<file path="src/rtl/rec_play_ctrl_pkg.sv">
// Shared constants for the note record/replay sequencer: state encodings,
// note codes and default widths.
package rec_play_ctrl_pkg;

  localparam int ADDR_W_DEF   = 7;
  localparam int DUR_W_DEF    = 10;
  localparam int NOTE_W_DEF   = 3;
  localparam int TICK_DIV_DEF = 1000000;

  localparam logic [1:0] ST_IDLE  = 2'd0;
  localparam logic [1:0] ST_REC   = 2'd1;
  localparam logic [1:0] ST_FETCH = 2'd2;
  localparam logic [1:0] ST_RUN   = 2'd3;

  typedef enum logic [2:0] {
    NOTE_SPACE = 3'd0,
    NOTE_DO    = 3'd1,
    NOTE_RE    = 3'd2,
    NOTE_MI    = 3'd3,
    NOTE_FA    = 3'd4,
    NOTE_SOL   = 3'd5,
    NOTE_LA    = 3'd6,
    NOTE_SI    = 3'd7
  } note_e;

endpackage

</file>
<file path="src/rtl/rec_play_ctrl_tick_gen.sv">
// Free-running tick divider; clr restarts the count so the next tick lands
// exactly TICK_DIV cycles later.
module rec_play_ctrl_tick_gen #(
  parameter int TICK_DIV = 1000000
) (
  input  logic sys_clk,
  input  logic rst_n,
  input  logic clr,
  output logic tick
);

  localparam int CNT_W = (TICK_DIV > 1) ? $clog2(TICK_DIV) : 1;
  localparam logic [CNT_W-1:0] CNT_LAST = CNT_W'(TICK_DIV - 1);
  localparam logic [CNT_W-1:0] CNT_ONE  = CNT_W'(1);

  logic [CNT_W-1:0] r_cnt;

  // Divider counter, wrapping at TICK_DIV-1.
  always_ff @(posedge sys_clk or negedge rst_n) begin
    if (!rst_n) begin
      r_cnt <= '0;
    end else if (clr) begin
      r_cnt <= '0;
    end else if (r_cnt == CNT_LAST) begin
      r_cnt <= '0;
    end else begin
      r_cnt <= r_cnt + CNT_ONE;
    end
  end

  assign tick = (r_cnt == CNT_LAST) & ~clr;

endmodule

</file>
<file path="src/rtl/rec_play_ctrl.sv">
// Record/replay sequencer: run-length encodes the live note stream into the
// external note RAM and replays it tick by tick.
module rec_play_ctrl
  import rec_play_ctrl_pkg::*;
#(
  parameter int ADDR_W   = ADDR_W_DEF,
  parameter int DUR_W    = DUR_W_DEF,
  parameter int NOTE_W   = NOTE_W_DEF,
  parameter int TICK_DIV = TICK_DIV_DEF
) (
  input  logic                     sys_clk,
  input  logic                     rst_n,
  input  logic                     btn_rec,
  input  logic                     btn_play,
  input  logic                     btn_stop,
  input  logic                     btn_clear,
  input  logic [NOTE_W-1:0]        note_in,
  output logic                     mem_wr_en,
  output logic [ADDR_W-1:0]        mem_wr_addr,
  output logic [NOTE_W+DUR_W-1:0]  mem_wr_data,
  output logic [ADDR_W-1:0]        mem_rd_addr,
  input  logic [NOTE_W+DUR_W-1:0]  mem_rd_data,
  output logic [NOTE_W-1:0]        note_out,
  output logic [1:0]               state_out,
  output logic [ADDR_W:0]          len_out,
  output logic                     full
);

  localparam int LEN_W = ADDR_W + 1;
  localparam int DEPTH = 1 << ADDR_W;
  localparam logic [LEN_W-1:0] LEN_FULL = LEN_W'(DEPTH);
  localparam logic [LEN_W-1:0] LAST_IDX = LEN_W'(DEPTH - 1);
  localparam logic [LEN_W-1:0] LEN_ONE  = LEN_W'(1);
  localparam logic [DUR_W-1:0] DUR_ONE  = DUR_W'(1);
  localparam logic [DUR_W-1:0] DUR_MAX  = '1;

  logic [1:0]              r_state;
  logic [LEN_W-1:0]        r_wr_ptr;
  logic [LEN_W-1:0]        r_rd_ptr;
  logic [LEN_W-1:0]        r_len;
  logic                    r_full;
  logic                    r_run_valid;
  logic [NOTE_W-1:0]       r_cur_note;
  logic [DUR_W-1:0]        r_dur;
  logic [DUR_W-1:0]        r_remain;
  logic                    r_fetch_wait;
  logic [NOTE_W-1:0]       r_note_out;
  logic                    r_mem_wr_en;
  logic [ADDR_W-1:0]       r_mem_wr_addr;
  logic [NOTE_W+DUR_W-1:0] r_mem_wr_data;
  logic [ADDR_W-1:0]       r_mem_rd_addr;

  logic                    w_tick;
  logic                    w_tick_clr;
  logic                    w_idle;
  logic                    w_go_rec;
  logic                    w_go_play;
  logic                    w_rec_extend;
  logic                    w_wr_last;
  logic [LEN_W-1:0]        w_rd_next;
  logic [NOTE_W-1:0]       w_rd_note;
  logic [DUR_W-1:0]        w_rd_dur;

  assign w_idle       = (r_state == ST_IDLE);
  assign w_go_rec     = w_idle & ~btn_clear & btn_rec;
  assign w_go_play    = w_idle & ~btn_clear & ~btn_rec & btn_play & (r_len != '0);
  assign w_tick_clr   = w_go_rec | w_go_play;
  assign w_rec_extend = r_run_valid & (note_in == r_cur_note) & (r_dur != DUR_MAX);
  assign w_wr_last    = (r_wr_ptr == LAST_IDX);
  assign w_rd_next    = r_rd_ptr + LEN_ONE;
  assign w_rd_note    = mem_rd_data[NOTE_W+DUR_W-1:DUR_W];
  assign w_rd_dur     = mem_rd_data[DUR_W-1:0];

  rec_play_ctrl_tick_gen #(
    .TICK_DIV (TICK_DIV)
  ) u_tick_gen (
    .sys_clk (sys_clk),
    .rst_n   (rst_n),
    .clr     (w_tick_clr),
    .tick    (w_tick)
  );

  // Mode FSM with record encoder and replay sequencer.
  always_ff @(posedge sys_clk or negedge rst_n) begin
    if (!rst_n) begin
      r_state       <= ST_IDLE;
      r_wr_ptr      <= '0;
      r_rd_ptr      <= '0;
      r_len         <= '0;
      r_full        <= 1'b0;
      r_run_valid   <= 1'b0;
      r_cur_note    <= '0;
      r_dur         <= '0;
      r_remain      <= '0;
      r_fetch_wait  <= 1'b0;
      r_note_out    <= '0;
      r_mem_wr_en   <= 1'b0;
      r_mem_wr_addr <= '0;
      r_mem_wr_data <= '0;
      r_mem_rd_addr <= '0;
    end else begin
      r_mem_wr_en <= 1'b0;
      case (r_state)
        ST_IDLE: begin
          r_note_out <= '0;
          if (btn_clear) begin
            r_len    <= '0;
            r_wr_ptr <= '0;
            r_full   <= 1'b0;
          end else if (btn_rec) begin
            r_wr_ptr    <= '0;
            r_len       <= '0;
            r_full      <= 1'b0;
            r_run_valid <= 1'b0;
            r_state     <= ST_REC;
          end else if (w_go_play) begin
            r_rd_ptr      <= '0;
            r_mem_rd_addr <= '0;
            r_fetch_wait  <= 1'b0;
            r_state       <= ST_FETCH;
          end else begin
            r_state <= ST_IDLE;
          end
        end
        ST_REC: begin
          r_note_out <= note_in;
          if (btn_stop) begin
            if (r_run_valid) begin
              r_mem_wr_en   <= 1'b1;
              r_mem_wr_addr <= r_wr_ptr[ADDR_W-1:0];
              r_mem_wr_data <= {r_cur_note, r_dur};
              r_wr_ptr      <= r_wr_ptr + LEN_ONE;
              r_len         <= r_wr_ptr + LEN_ONE;
              r_full        <= w_wr_last;
            end else begin
              r_len <= r_wr_ptr;
            end
            r_run_valid <= 1'b0;
            r_note_out  <= '0;
            r_state     <= ST_IDLE;
          end else if (w_tick) begin
            if (!r_run_valid) begin
              r_cur_note  <= note_in;
              r_dur       <= DUR_ONE;
              r_run_valid <= 1'b1;
            end else if (w_rec_extend) begin
              r_dur <= r_dur + DUR_ONE;
            end else begin
              r_mem_wr_en   <= 1'b1;
              r_mem_wr_addr <= r_wr_ptr[ADDR_W-1:0];
              r_mem_wr_data <= {r_cur_note, r_dur};
              // Last slot written: stop here, the run just started is dropped.
              if (w_wr_last) begin
                r_full      <= 1'b1;
                r_len       <= LEN_FULL;
                r_run_valid <= 1'b0;
                r_note_out  <= '0;
                r_state     <= ST_IDLE;
              end else begin
                r_wr_ptr   <= r_wr_ptr + LEN_ONE;
                r_cur_note <= note_in;
                r_dur      <= DUR_ONE;
              end
            end
          end else begin
            r_state <= ST_REC;
          end
        end
        ST_FETCH: begin
          if (btn_stop) begin
            r_note_out <= '0;
            r_state    <= ST_IDLE;
          end else if (!r_fetch_wait) begin
            r_fetch_wait <= 1'b1;
          end else begin
            r_note_out   <= w_rd_note;
            r_remain     <= (w_rd_dur == '0) ? DUR_ONE : w_rd_dur;
            r_fetch_wait <= 1'b0;
            r_state      <= ST_RUN;
          end
        end
        ST_RUN: begin
          if (btn_stop) begin
            r_note_out <= '0;
            r_state    <= ST_IDLE;
          end else if (w_tick) begin
            if (r_remain > DUR_ONE) begin
              r_remain <= r_remain - DUR_ONE;
            end else if (w_rd_next == r_len) begin
              r_note_out <= '0;
              r_state    <= ST_IDLE;
            end else begin
              r_rd_ptr      <= w_rd_next;
              r_mem_rd_addr <= w_rd_next[ADDR_W-1:0];
              r_fetch_wait  <= 1'b0;
              r_state       <= ST_FETCH;
            end
          end else begin
            r_state <= ST_RUN;
          end
        end
        default: begin
          r_note_out <= '0;
          r_state    <= ST_IDLE;
        end
      endcase
    end
  end

  assign mem_wr_en   = r_mem_wr_en;
  assign mem_wr_addr = r_mem_wr_addr;
  assign mem_wr_data = r_mem_wr_data;
  assign mem_rd_addr = r_mem_rd_addr;
  assign note_out    = r_note_out;
  assign state_out   = r_state;
  assign len_out     = r_len;
  assign full        = r_full;

endmodule

</file>
<file path="config.mk">
export PLATFORM = asap7
export DESIGN_NAME = rec_play_ctrl
export DESIGN_NICKNAME = d
export VERILOG_FILES = /design/src/rtl/rec_play_ctrl_pkg.sv /design/src/rtl/rec_play_ctrl_tick_gen.sv /design/src/rtl/rec_play_ctrl.sv
export SDC_FILE = /design/constraint.sdc
export NUM_CORES = 1
export LEC_CHECK = 0
export ABC_AREA = 0
export BUFFER_PORTS_ARGS = -buffer_cell BUFx2_ASAP7_75t_R
export CORE_ASPECT_RATIO = 0.6
export CORE_UTILIZATION = 25
export CORNER = TC
export CTS_CLUSTER_SIZE = 12
export DETAILED_ROUTE_END_ITERATION = 7
export PLACE_DENSITY = 0.5
export SLEW_MARGIN = 5
export SYNTH_ARGS = -nofsm -noshare
export SYNTH_HDL_FRONTEND = slang
export SYNTH_SLANG_ARGS = --single-unit
export TNS_END_PERCENT = 1
</file>
<file path="constraint.sdc">
# times in ps, capacitances in fF
create_clock -name sys_clk -period 390 [get_ports sys_clk]
set_clock_uncertainty 20 [all_clocks]
set_input_delay 0 -clock sys_clk [delete_from_list [all_inputs] [get_ports sys_clk]]
set_output_delay 0 -clock sys_clk [all_outputs]
set_load 10 [all_outputs]
</file>
==> reports/metrics.cfg, run 1 <==
[synth]
yosysMostFrequentCell = DFFASRHQNx1
syn_area_um2 = 86.2
yosysTopAreaCell = DFFASRHQNx1
synth_seq_area_share_pct = 42.2
yosys_warnings = 1
synthDistinctLibCells = 37
synth_common_cells = DFFASRHQNx1 (96), INVx1 (73), NAND2x1 (52), AND3x1 (45), OA21x2 (42)
async_reset_ff_share_pct = 100
yosys-top-cells-area = DFFASRHQNx1 (42%), NAND2x1 (5.3%), OA21x2 (5.0%), AND3x1 (4.6%), AO21x1 (3.8%)
netlist_instances = 629
syn_avg_cell_area_um2 = 0.137
synth.top_cell.area_share_pct = 42.2
synthFlopType = DFFASRHQNx1
ys_ff_latch = 96

[die]
die_area_um2 = 426
die_width_um = 26.0
die_y_um = 16.4
coreArea_um2 = 336
io_pins = 64
initial_core_util_pct = 25.7
rows = 52

[layout]
syn_to_final_growth_pct = 25.3
insertedDiodeCount = 0
drive_gt1_share_pct = 37.1
final_nets = 910
multiInputGateArea_um2 = 43.0
fill_cells = 1629
final_cells = 997
seq_area_um2 = 36.4

[detailed_routing]
vias = 6895
avgRoutedWirePerCell_um = 2.12
initialDrtViolationCount = 137
wl_mm = 2.11
ant_nets = 0
drcViolationCount = 0
drt-vias-per-instance = 6.92
drtPass1Iterations = 4

[cts]
clkSinkCount = 96
path_clk_slew_ps = 21
clockBufferDepth = 2
htreeDepth = 3
clk_latency_ps = 59
root_buffer = BUFx8
cts_tree = done
numCtsBuffers = 9

[worst_setup_path]
critPathMaxFanout = 6
required_ps = 411
cpMostUsedCell = OR3x1
worstPathCellList = OR5x1 > OR3x1 > AND3x1 > OR4x1 > BUFx3 > NOR3x1 > OA21x2 > OR3x1
start_kind = flip-flop
cp.arrival_ps = 403
path_class = reg2reg
cp_slowest_cell = DFFASRHQNx1
cp-end-kind = flip-flop
critical-path-max-stage-delay_ps = 82

[timing]
timing.final.crit_share_pct = 97.9
hold_violations = 0
setup_viol = 0
max_freq_ghz = 2.62
whs_ps = 3.61
worstMarginPinSlew_ps = 168
max_slew_margin_pct = 47.5
slew_violations = 0
grt_setup_unrepaired = yes
min_period_ps = 382

[grt]
grt_max_degree = 36
track_usage_pct = 6.12
grt_pass1_vias = 5995
grt_pass1_wl_mm = 3.25
grt_overflow = 0

[placed_design]
dp_hpwl_mm = 1.58
gp_congestion = 0.559
dp.cells = 906
io_buffers = 63

[pwr]
ir_worst_vdd_uv = 2630
power_density_mw_per_mm2 = 12300
power.internal_w = 0.000711
sw_frac_of_total_pct = 46.4
seqPwrFrac_pct = 29.5
power_frac_clock_pct = 15.6
comb_power_share_pct = 55.0
p_leak_nw = 85.4
p_switching_w = 0.000614

[status]
outcome = complete, no violations

[min_path]
hold_class = in2reg

[run]
max-cap-violations = 0

[power by group through the flow]
| stage | registers [W] | clock network (W) | logic, W |
|---|---|---|---|
| final | 0.000391 | 0.000206 | 0.000728 |
| after global routing | 0.000396 | 0.000221 | 0.000761 |
| after CTS | 0.000391 | 0.000211 | 0.000719 |
| after detailed placement | 0.000397 | 0 | 0.000694 |
| after global placement | 0.000397 | 0 | 0.000693 |
| after floorplan | 0.000389 | 0 | 0.000570 |
[cell families (layout without fill, tap and decap cells)]
kind of cell | count (synthesis) | after routing | synth area share (%)
AND/OR/NAND/NOR | 239 | 239 | 25.8
buffers and inverters | 115 | 284 | 7.84
XOR/XNOR | 23 | 23 | 4.28
flip-flops | 96 | 96 | 42.2
AO/OA/AOI/OAI | 155 | 155 | 19.8
other | 1 | 96 | 0.0507
[stage by stage]
stage | worst slack, ps | total power [W] | instance area, µm² | setup TNS (ps) | util (%)
floorplan | -1.84 | 0.000959 | 90.4 | -5.12 | -
global placement | 13.8 | 0.00109 | 99.5 | 0 | 29.6
detailed placement | 11.0 | 0.00109 | 99.5 | 0 | 29.6
CTS | 6.30 | 0.00132 | 107 | 0 | 32.0
global route | -0.381 | 0.00138 | 108 | -0.381 | 32.2
finish | 8.01 | 0.00133 | 108 | 0 | 32.2
[flip-flops by register name, indices dropped and copies added (netlist names), 7 cells and up]
register          cells
r_dur                10
u_tick_gen.r_cnt     20
r_rd_ptr              8
mem_wr_data          13
r_remain             10
mem_wr_addr           7
r_wr_ptr              8
len_out               8
[metal layers]
| layer | part of all wire, % | GRT usage [%] | routed length, µm | up-vias |
|---|---|---|---|---|
| M7 | 0 | 0 | 0 | - |
| M6 | 0 | 0 | 0 | 0 |
| M5 | 2.5 | 1.43 | 52 | 0 |
| M4 | 8.4 | 2.10 | 177 | 50 |
| M3 | 40 | 9.81 | 841 | 368 |
| M2 | 49 | 16.9 | 1040 | 3885 |
| M1 | - | - | - | 2592 |
[area by class of cell]
cell class	instances	share of cell area (%)
clock inverter	6	1.15
tie	96	3.89
timing repair buffer	194	14.1
inverter	74	3.02
clock buffer	10	1.52
tap	104	2.81
sequential	96	33.7
multi-input combinational	417	39.8
[timing repair]
item / CTS / global route
endpoints found under the setup margin: 0 / 7
setup buffers: 0 / 8
hold buffers: 67 / 0
hold endpoints to repair: 80 / 0
[worst paths after layout]
path                                       startpoint                         end  slack, ps  cells past startpoint
setup reg to reg              r_rd_ptr[2]$_DFFE_PN0P_     r_rd_ptr[7]$_DFFE_PN0P_          8                      8
max in group asynchronous                       rst_n  mem_wr_addr[1]$_DFFE_PN0P_        228                      8
hold / removal                              btn_clear     r_run_valid$_DFFE_PN0P_          4                      5
min in group asynchronous                       rst_n      len_out[1]$_DFFE_PN0P_         14                      7
hold reg to reg            mem_wr_addr[0]$_DFFE_PN0P_  mem_wr_addr[0]$_DFFE_PN0P_         39                      1
setup / recovery              r_rd_ptr[2]$_DFFE_PN0P_     r_rd_ptr[7]$_DFFE_PN0P_          8                      8
[placed cells by master, fill, tap and decap left out, types with 2 or more instances in the layout]
master	n
BUFx2	129
DFFASRHQNx1	96
TIEHIx1	96
INVx1	72
BUFx3	64
NAND2x1	52
AND3x1	45
OA21x2	42
AO21x1	37
OR3x1	35
OAI21x1	23
AND4x1	21
AND2x2	20
OR2x2	19
NOR2x1	15
OR4x1	14
AOI21x1	13
AO32x1	13
XOR2x2	12
XNOR2x2	11
BUFx8	10
OA211x2	6
AND5x1	6
OR5x1	5
NOR3x1	5
AO22x1	4
AO21x2	4
OAI22x1	3
AOI211x1	3
INVx2	2
NAND3x1	2
AO31x2	2
AO221x1	2
CKINVDCx5p33	2
INVx4	2
[worst max-delay path, delay by kind of cell, from the launching register on]
kind | cells | cell delay, ps
AO/OA/AOI/OAI | 1 | 33
buffers and inverters | 1 | 26
flip-flops | 1 | 82
AND/OR/NAND/NOR | 6 | 201
Note: power is estimated with default switching activity, not from simulation.
==> run 2, diff against run 1 <==
PLACE_DENSITY = default   (was 0.5)
PLACE_DENSITY_LB_ADDON = 0.25   (was default)
==> run 2 against run 1 <==
Effect of this change: largest power group unchanged; critical endpoint is now u_tick_gen.r_cnt[18]$_DFF_PN0_; cell count is 0.80% lower; routed wire length is 1.8% higher; combinational power is 1% lower; utilization is 0.35 points lower; critical path depth is 1 lower; clock-buffer cell count is 1 lower; sequential share of layout area is 0.37 points higher; non-clock buffer count is 8 lower; register-to-register slack worse by 2 ps; hold slack better by 6.7 ps.
==> reports/metrics.cfg, run 2 (synthesis results as in run 1) <==
[layout]
final_cell_mix = BUFx2 (127), DFFASRHQNx1 (96), TIEHIx1 (96)
insertedDiodeCount = 0
final_core_util_pct = 31.8
final_cell_area_um2 = 107
seq_area_um2 = 36.4
fill_cells = 1621
syn_to_final_growth_pct = 23.9
largest_reg_flops = 20
multiInputGateArea_um2 = 43.1
layout_commonest_cell = BUFx2
drive_gt1_share_pct = 36.6
final_nets = 902
largest-register = u_tick_gen.r_cnt

[timing]
hold_violations = 0
min_period_ps = 384
timing.final.crit_share_pct = 98.5
max_slew_margin_pct = 53.9
tns_ps = 0
grt_setup_unrepaired = no
max_freq_ghz = 2.60
worstMarginPinSlew_ps = 147
slew_violations = 0
setup_viol = 0
whs_ps = 10.3

[worst_setup_path]
crit_cells = 7
start_kind = flip-flop
critPathMaxFanout = 5
r2r_start = u_tick_gen.r_cnt[4]$_DFF_PN0_
cpMostUsedCell = OR3x1
crit_buf_inv = 0
reg2reg_depth = 7
path_class = reg2reg
worstPathCellList = OR5x1 > OR4x1 > OR3x1 > OR2x2 > OR3x1 > XOR2x2 > AND2x2
critical-path-max-stage-delay_ps = 67
cp-end-kind = flip-flop
r2r_end = u_tick_gen.r_cnt[18]$_DFF_PN0_
cp_slowest_cell = OR5x1
r2r_setup_slack_ps = 6
cp.arrival_ps = 406
required_ps = 412
cp_top_family = simple AND/OR/NAND/NOR gates

[grt]
grt_max_degree = 73
track_usage_pct = 6.22
grt_pass1_wl_mm = 3.27
grt_pass1_vias = 6012
grt_overflow = 0

[status]
outcome = complete, no violations

[detailed_routing]
ant_nets = 0
drtPass1Iterations = 3
avgRoutedWirePerCell_um = 2.17
drt-vias-per-instance = 6.98
initialDrtViolationCount = 137
drcViolationCount = 0
vias = 6904
wl_mm = 2.15

[cts]
cts_tree = done
clk_latency_ps = 60
clockBufferDepth = 2
numCtsBuffers = 9
htreeDepth = 3
root_buffer = BUFx8
clkSinkCount = 96
postCtsSetupRepairBufs = 0
path_clk_slew_ps = 20

[die]
die_width_um = 26.0
rows = 52
coreArea_um2 = 336
initial_core_util_pct = 25.7
die_y_um = 16.4
io_pins = 64
die_area_um2 = 426

[min_path]
holdPathStages = 7
hold_class = in2reg
hold-path-endpoint = r_remain[1]$_DFFE_PN0P_
hold_start = mem_rd_data[1]

[placed_design]
dp_hpwl_mm = 1.58
gp_congestion = 0.555
placed_area_um2 = 99.7
io_buffers = 63

[run]
max-cap-violations = 0

[pwr]
p_leak_nw = 85.0
ir_worst_vdd_uv = 2580
power_density_mw_per_mm2 = 12300

## run 2: cell count changes in the layout (fill, tap and decap cells not counted)
cell,before,now
INVx3,1,3
INVx4,2,0
BUFx3,64,55
BUFx6f,1,3
OR4x1,14,13
INVx6,0,4
CKINVDCx5p33,2,0
BUFx2,129,127
OR4x2,0,1
CKINVDCx6p67,1,0
## run 2: what timing repair did
action / CTS / global route
endpoints found under the setup margin: 0 / 4
endpoints found under the hold margin: 121 / 1
hold buffers: 65 / 1
## run 2: area by class of cell
type,instances,share of cell area (%)
Timing Repair Buffer,186,13.7
Sequential cell,96,34.0
Tie cell,96,3.93
Tap cell,104,2.84
Inverter,74,3.06
Multi-Input combinational cell,417,40.3
Clock inverter,7,0.641
Clock buffer,9,1.47
## run 2: per-layer routing
metal	GRT usage (%)	vias to the layer above	part of all wire [%]	routed length [µm]
M5	1.22	0	2.4	52
M1	-	2576	-	-
M2	17.1	3896	50	1060
M7	0	-	0	0
M6	0	0	0	0
M4	2.59	58	8.6	184
M3	9.84	374	39	846
## run 2: report_power, final
group / total [W] / switching (W) / internal [W]
clock network: 0.000208 / 0.000118 / 0.0000894
registers: 0.000389 / 0.0000524 / 0.000336
logic: 0.000718 / 0.000446 / 0.000271
total: 0.00131 / 0.000617 / 0.000697
## run 2: worst min-delay path, cell delays in order
cell and delay [ps]:
BUFx2 15, BUFx2 18, BUFx2 20, AOI21x1 10, BUFx2 17, OAI22x1 7, BUFx2 17
## run 2: worst max path at each step
stage                             startpoint                        endpoint
6_report       u_tick_gen.r_cnt[4]$_DFF_PN0_  u_tick_gen.r_cnt[18]$_DFF_PN0_
5_1_grt        u_tick_gen.r_cnt[4]$_DFF_PN0_  u_tick_gen.r_cnt[18]$_DFF_PN0_
4_1_cts        u_tick_gen.r_cnt[3]$_DFF_PN0_       r_cur_note[0]$_DFFE_PN0P_
3_5_place_dp   u_tick_gen.r_cnt[3]$_DFF_PN0_  u_tick_gen.r_cnt[18]$_DFF_PN0_
3_3_place_gp   u_tick_gen.r_cnt[3]$_DFF_PN0_  u_tick_gen.r_cnt[18]$_DFF_PN0_
2_1_floorplan           r_dur[0]$_DFFE_PN0P_         r_wr_ptr[6]$_DFFE_PN0P_
## run 2: stage by stage
| stage | setup WS (ps) | cells | total power (W) |
|---|---|---|---|
| after floorplan | -1.84 | 724 | 0.000959 |
| final | 5.87 | 989 | 0.00131 |
| after global routing | 0.371 | 989 | 0.00136 |
| after detailed placement | 12.1 | 907 | 0.00109 |
| after CTS | 4.97 | 988 | 0.00132 |
| after global placement | 14.3 | 907 | 0.00109 |
==> run 3, diff against run 2 <==
clock period = 350 ps   (was 390 ps; I/O delays follow)
==> run 3 against run 2 <==
Effect of this change: the flow now finishes with violations (negative setup slack); flip-flop and latch count is the same; highest routed layer is now M6; maximum frequency grew 3.0%; design area grew 5.8%; clock-buffer cell count grew 2; critical path depth grew 1; clock power grew 15%; cell count grew 6.1%; sequential share of layout area shrank 1.9 points; register-to-register slack lost 29 ps; global-route usage grew 0.11 points; combinational power grew 19%.
==> reports/metrics.cfg, run 3 (synthesis results as in run 1) <==
[status]
outcome = finished, violations left
violations = negative setup slack

[timing]
timing.final.crit_share_pct = 107
slew_violations = 0
grt_setup_unrepaired = yes
max_slew_margin_pct = 34.2
max_freq_ghz = 2.68
setup_viol = 30
tns_ps = -392
hold_violations = 0
min_period_ps = 373
layout_setup_ws_ps = -22.8
worstMarginPinSlew_ps = 211

[placed_design]
gp_congestion = 0.555
io_buffers = 63
placed_area_um2 = 105
dp.cells = 967
dp_hpwl_mm = 1.63
place_ws_ps = -18.5

[grt]
grt_pass1_vias = 6368
grt_max_degree = 44
grt_pass1_wl_mm = 3.39
grt_overflow = 0
track_usage_pct = 6.34

[pwr]
p_leak_nw = 97.9
power_density_mw_per_mm2 = 13500
ir_worst_vdd_uv = 2920

[layout]
insertedDiodeCount = 0
final_cell_area_um2 = 113
fill_cells = 1601
largest-register = u_tick_gen.r_cnt
final_nets = 962
layout_commonest_cell = BUFx2
final_cells = 1049
final_cell_mix = BUFx2 (124), BUFx3 (110), DFFASRHQNx1 (96), TIEHIx1 (96), INVx1 (72)
largest_reg_flops = 20
syn_to_final_growth_pct = 31.1
final_core_util_pct = 33.7
seq_area_um2 = 36.4
drive_gt1_share_pct = 41.2
multiInputGateArea_um2 = 43.4

[worst_setup_path]
r2r_setup_slack_ps = -23
cp.arrival_ps = 394
required_ps = 371
reg2reg_depth = 8
critPathMaxFanout = 6
cp-startpoint = r_rd_ptr[2]$_DFFE_PN0P_
start_kind = flip-flop
path_class = reg2reg
r2r_end = note_out[2]$_DFFE_PN0P_
r2r_start = r_rd_ptr[2]$_DFFE_PN0P_
crit_end = note_out[2]$_DFFE_PN0P_
cp-end-kind = flip-flop

[die]
die_area_um2 = 426
die_width_um = 26.0
die_y_um = 16.4
io_pins = 64
rows = 52
coreArea_um2 = 336
initial_core_util_pct = 25.7

[cts]
clk_latency_ps = 58
cts_tree = done
clockBufferDepth = 2
clkSinkCount = 96
htreeDepth = 3
numCtsBuffers = 9
path_clk_slew_ps = 20
root_buffer = BUFx8

[detailed_routing]
m3_length_um = 863
vias = 7086
drtPass1Iterations = 4
avgRoutedWirePerCell_um = 2.05
ant_nets = 0
initialDrtViolationCount = 128
wl_m4_um = 185
wl_mm = 2.15
drt-vias-per-instance = 6.76
drcViolationCount = 0
wl_m2_mm = 1.05

[min_path]
hold_class = in2reg

[run]
max-cap-violations = 0

==> run 3: how the worst min path moves through the flow <==
stage / start / end / slack (ps) / depth (start not counted)
6_report: note_in[1] / r_cur_note[1]$_DFFE_PN0P_ / 4 / 5
2_1_floorplan: rst_n / full$_DFFE_PN0P_ / -41 / 0
5_1_grt: note_in[1] / r_cur_note[1]$_DFFE_PN0P_ / 2 / 5
3_3_place_gp: rst_n / u_tick_gen.r_cnt[18]$_DFF_PN0_ / 7 / 1
3_5_place_dp: rst_n / u_tick_gen.r_cnt[18]$_DFF_PN0_ / 6 / 1
4_1_cts: note_in[1] / r_cur_note[1]$_DFFE_PN0P_ / 3 / 5
==> run 3: timing repair <==
action                     in CTS  in global routing
hold endpoints to repair       68                  0
pin swaps                      19                  6
hold buffers                   62                  0
setup buffers                   4                  0
setup endpoints to repair      49                 56
resized for setup               2                  9
==> run 3: power breakdown <==
group          internal [W]  switching (W)
Combinational      0.000343       0.000514
Sequential         0.000375      0.0000498
Clock              0.000115       0.000124
Total              0.000833       0.000689
==> run 3: routing by layer <==
layer,vias up,part of all wire (%),global-route usage (%)
M7,-,0,0
M6,0,0.19,0
M5,3,2.4,1.39
M4,46,8.6,2.10
M3,368,40,10.3
M2,3974,49,17.4
M1,2695,-,-
==> run 3: layout make-up <==
type,count,share of cell area [%]
clock buffer,11,1.70
clock inverter,5,0.425
inverter,74,2.89
multi-input combinational,417,38.4
sequential,96,32.2
tap,104,2.68
tie,96,3.71
timing repair buffer,246,18.0
==> run 3: metrics by stage <==
stage / hold WS (ps) / total power [W]
final: 3.80 / 0.00152
after global routing: 2.10 / 0.00158
after CTS: 2.56 / 0.00153
after detailed placement: 5.96 / 0.00127
after global placement: 7.22 / 0.00127
after floorplan: -41.2 / 0.00107
==> run 3: worst max-delay path: stages, from the launching register on <==
cell	delay, ps
DFFASRHQNx1	81
OR4x1	48
OA211x2	33
OR3x1	28
OR4x1	41
BUFx3	25
OA31x2	35
NAND2x1	17
OA21x2	23
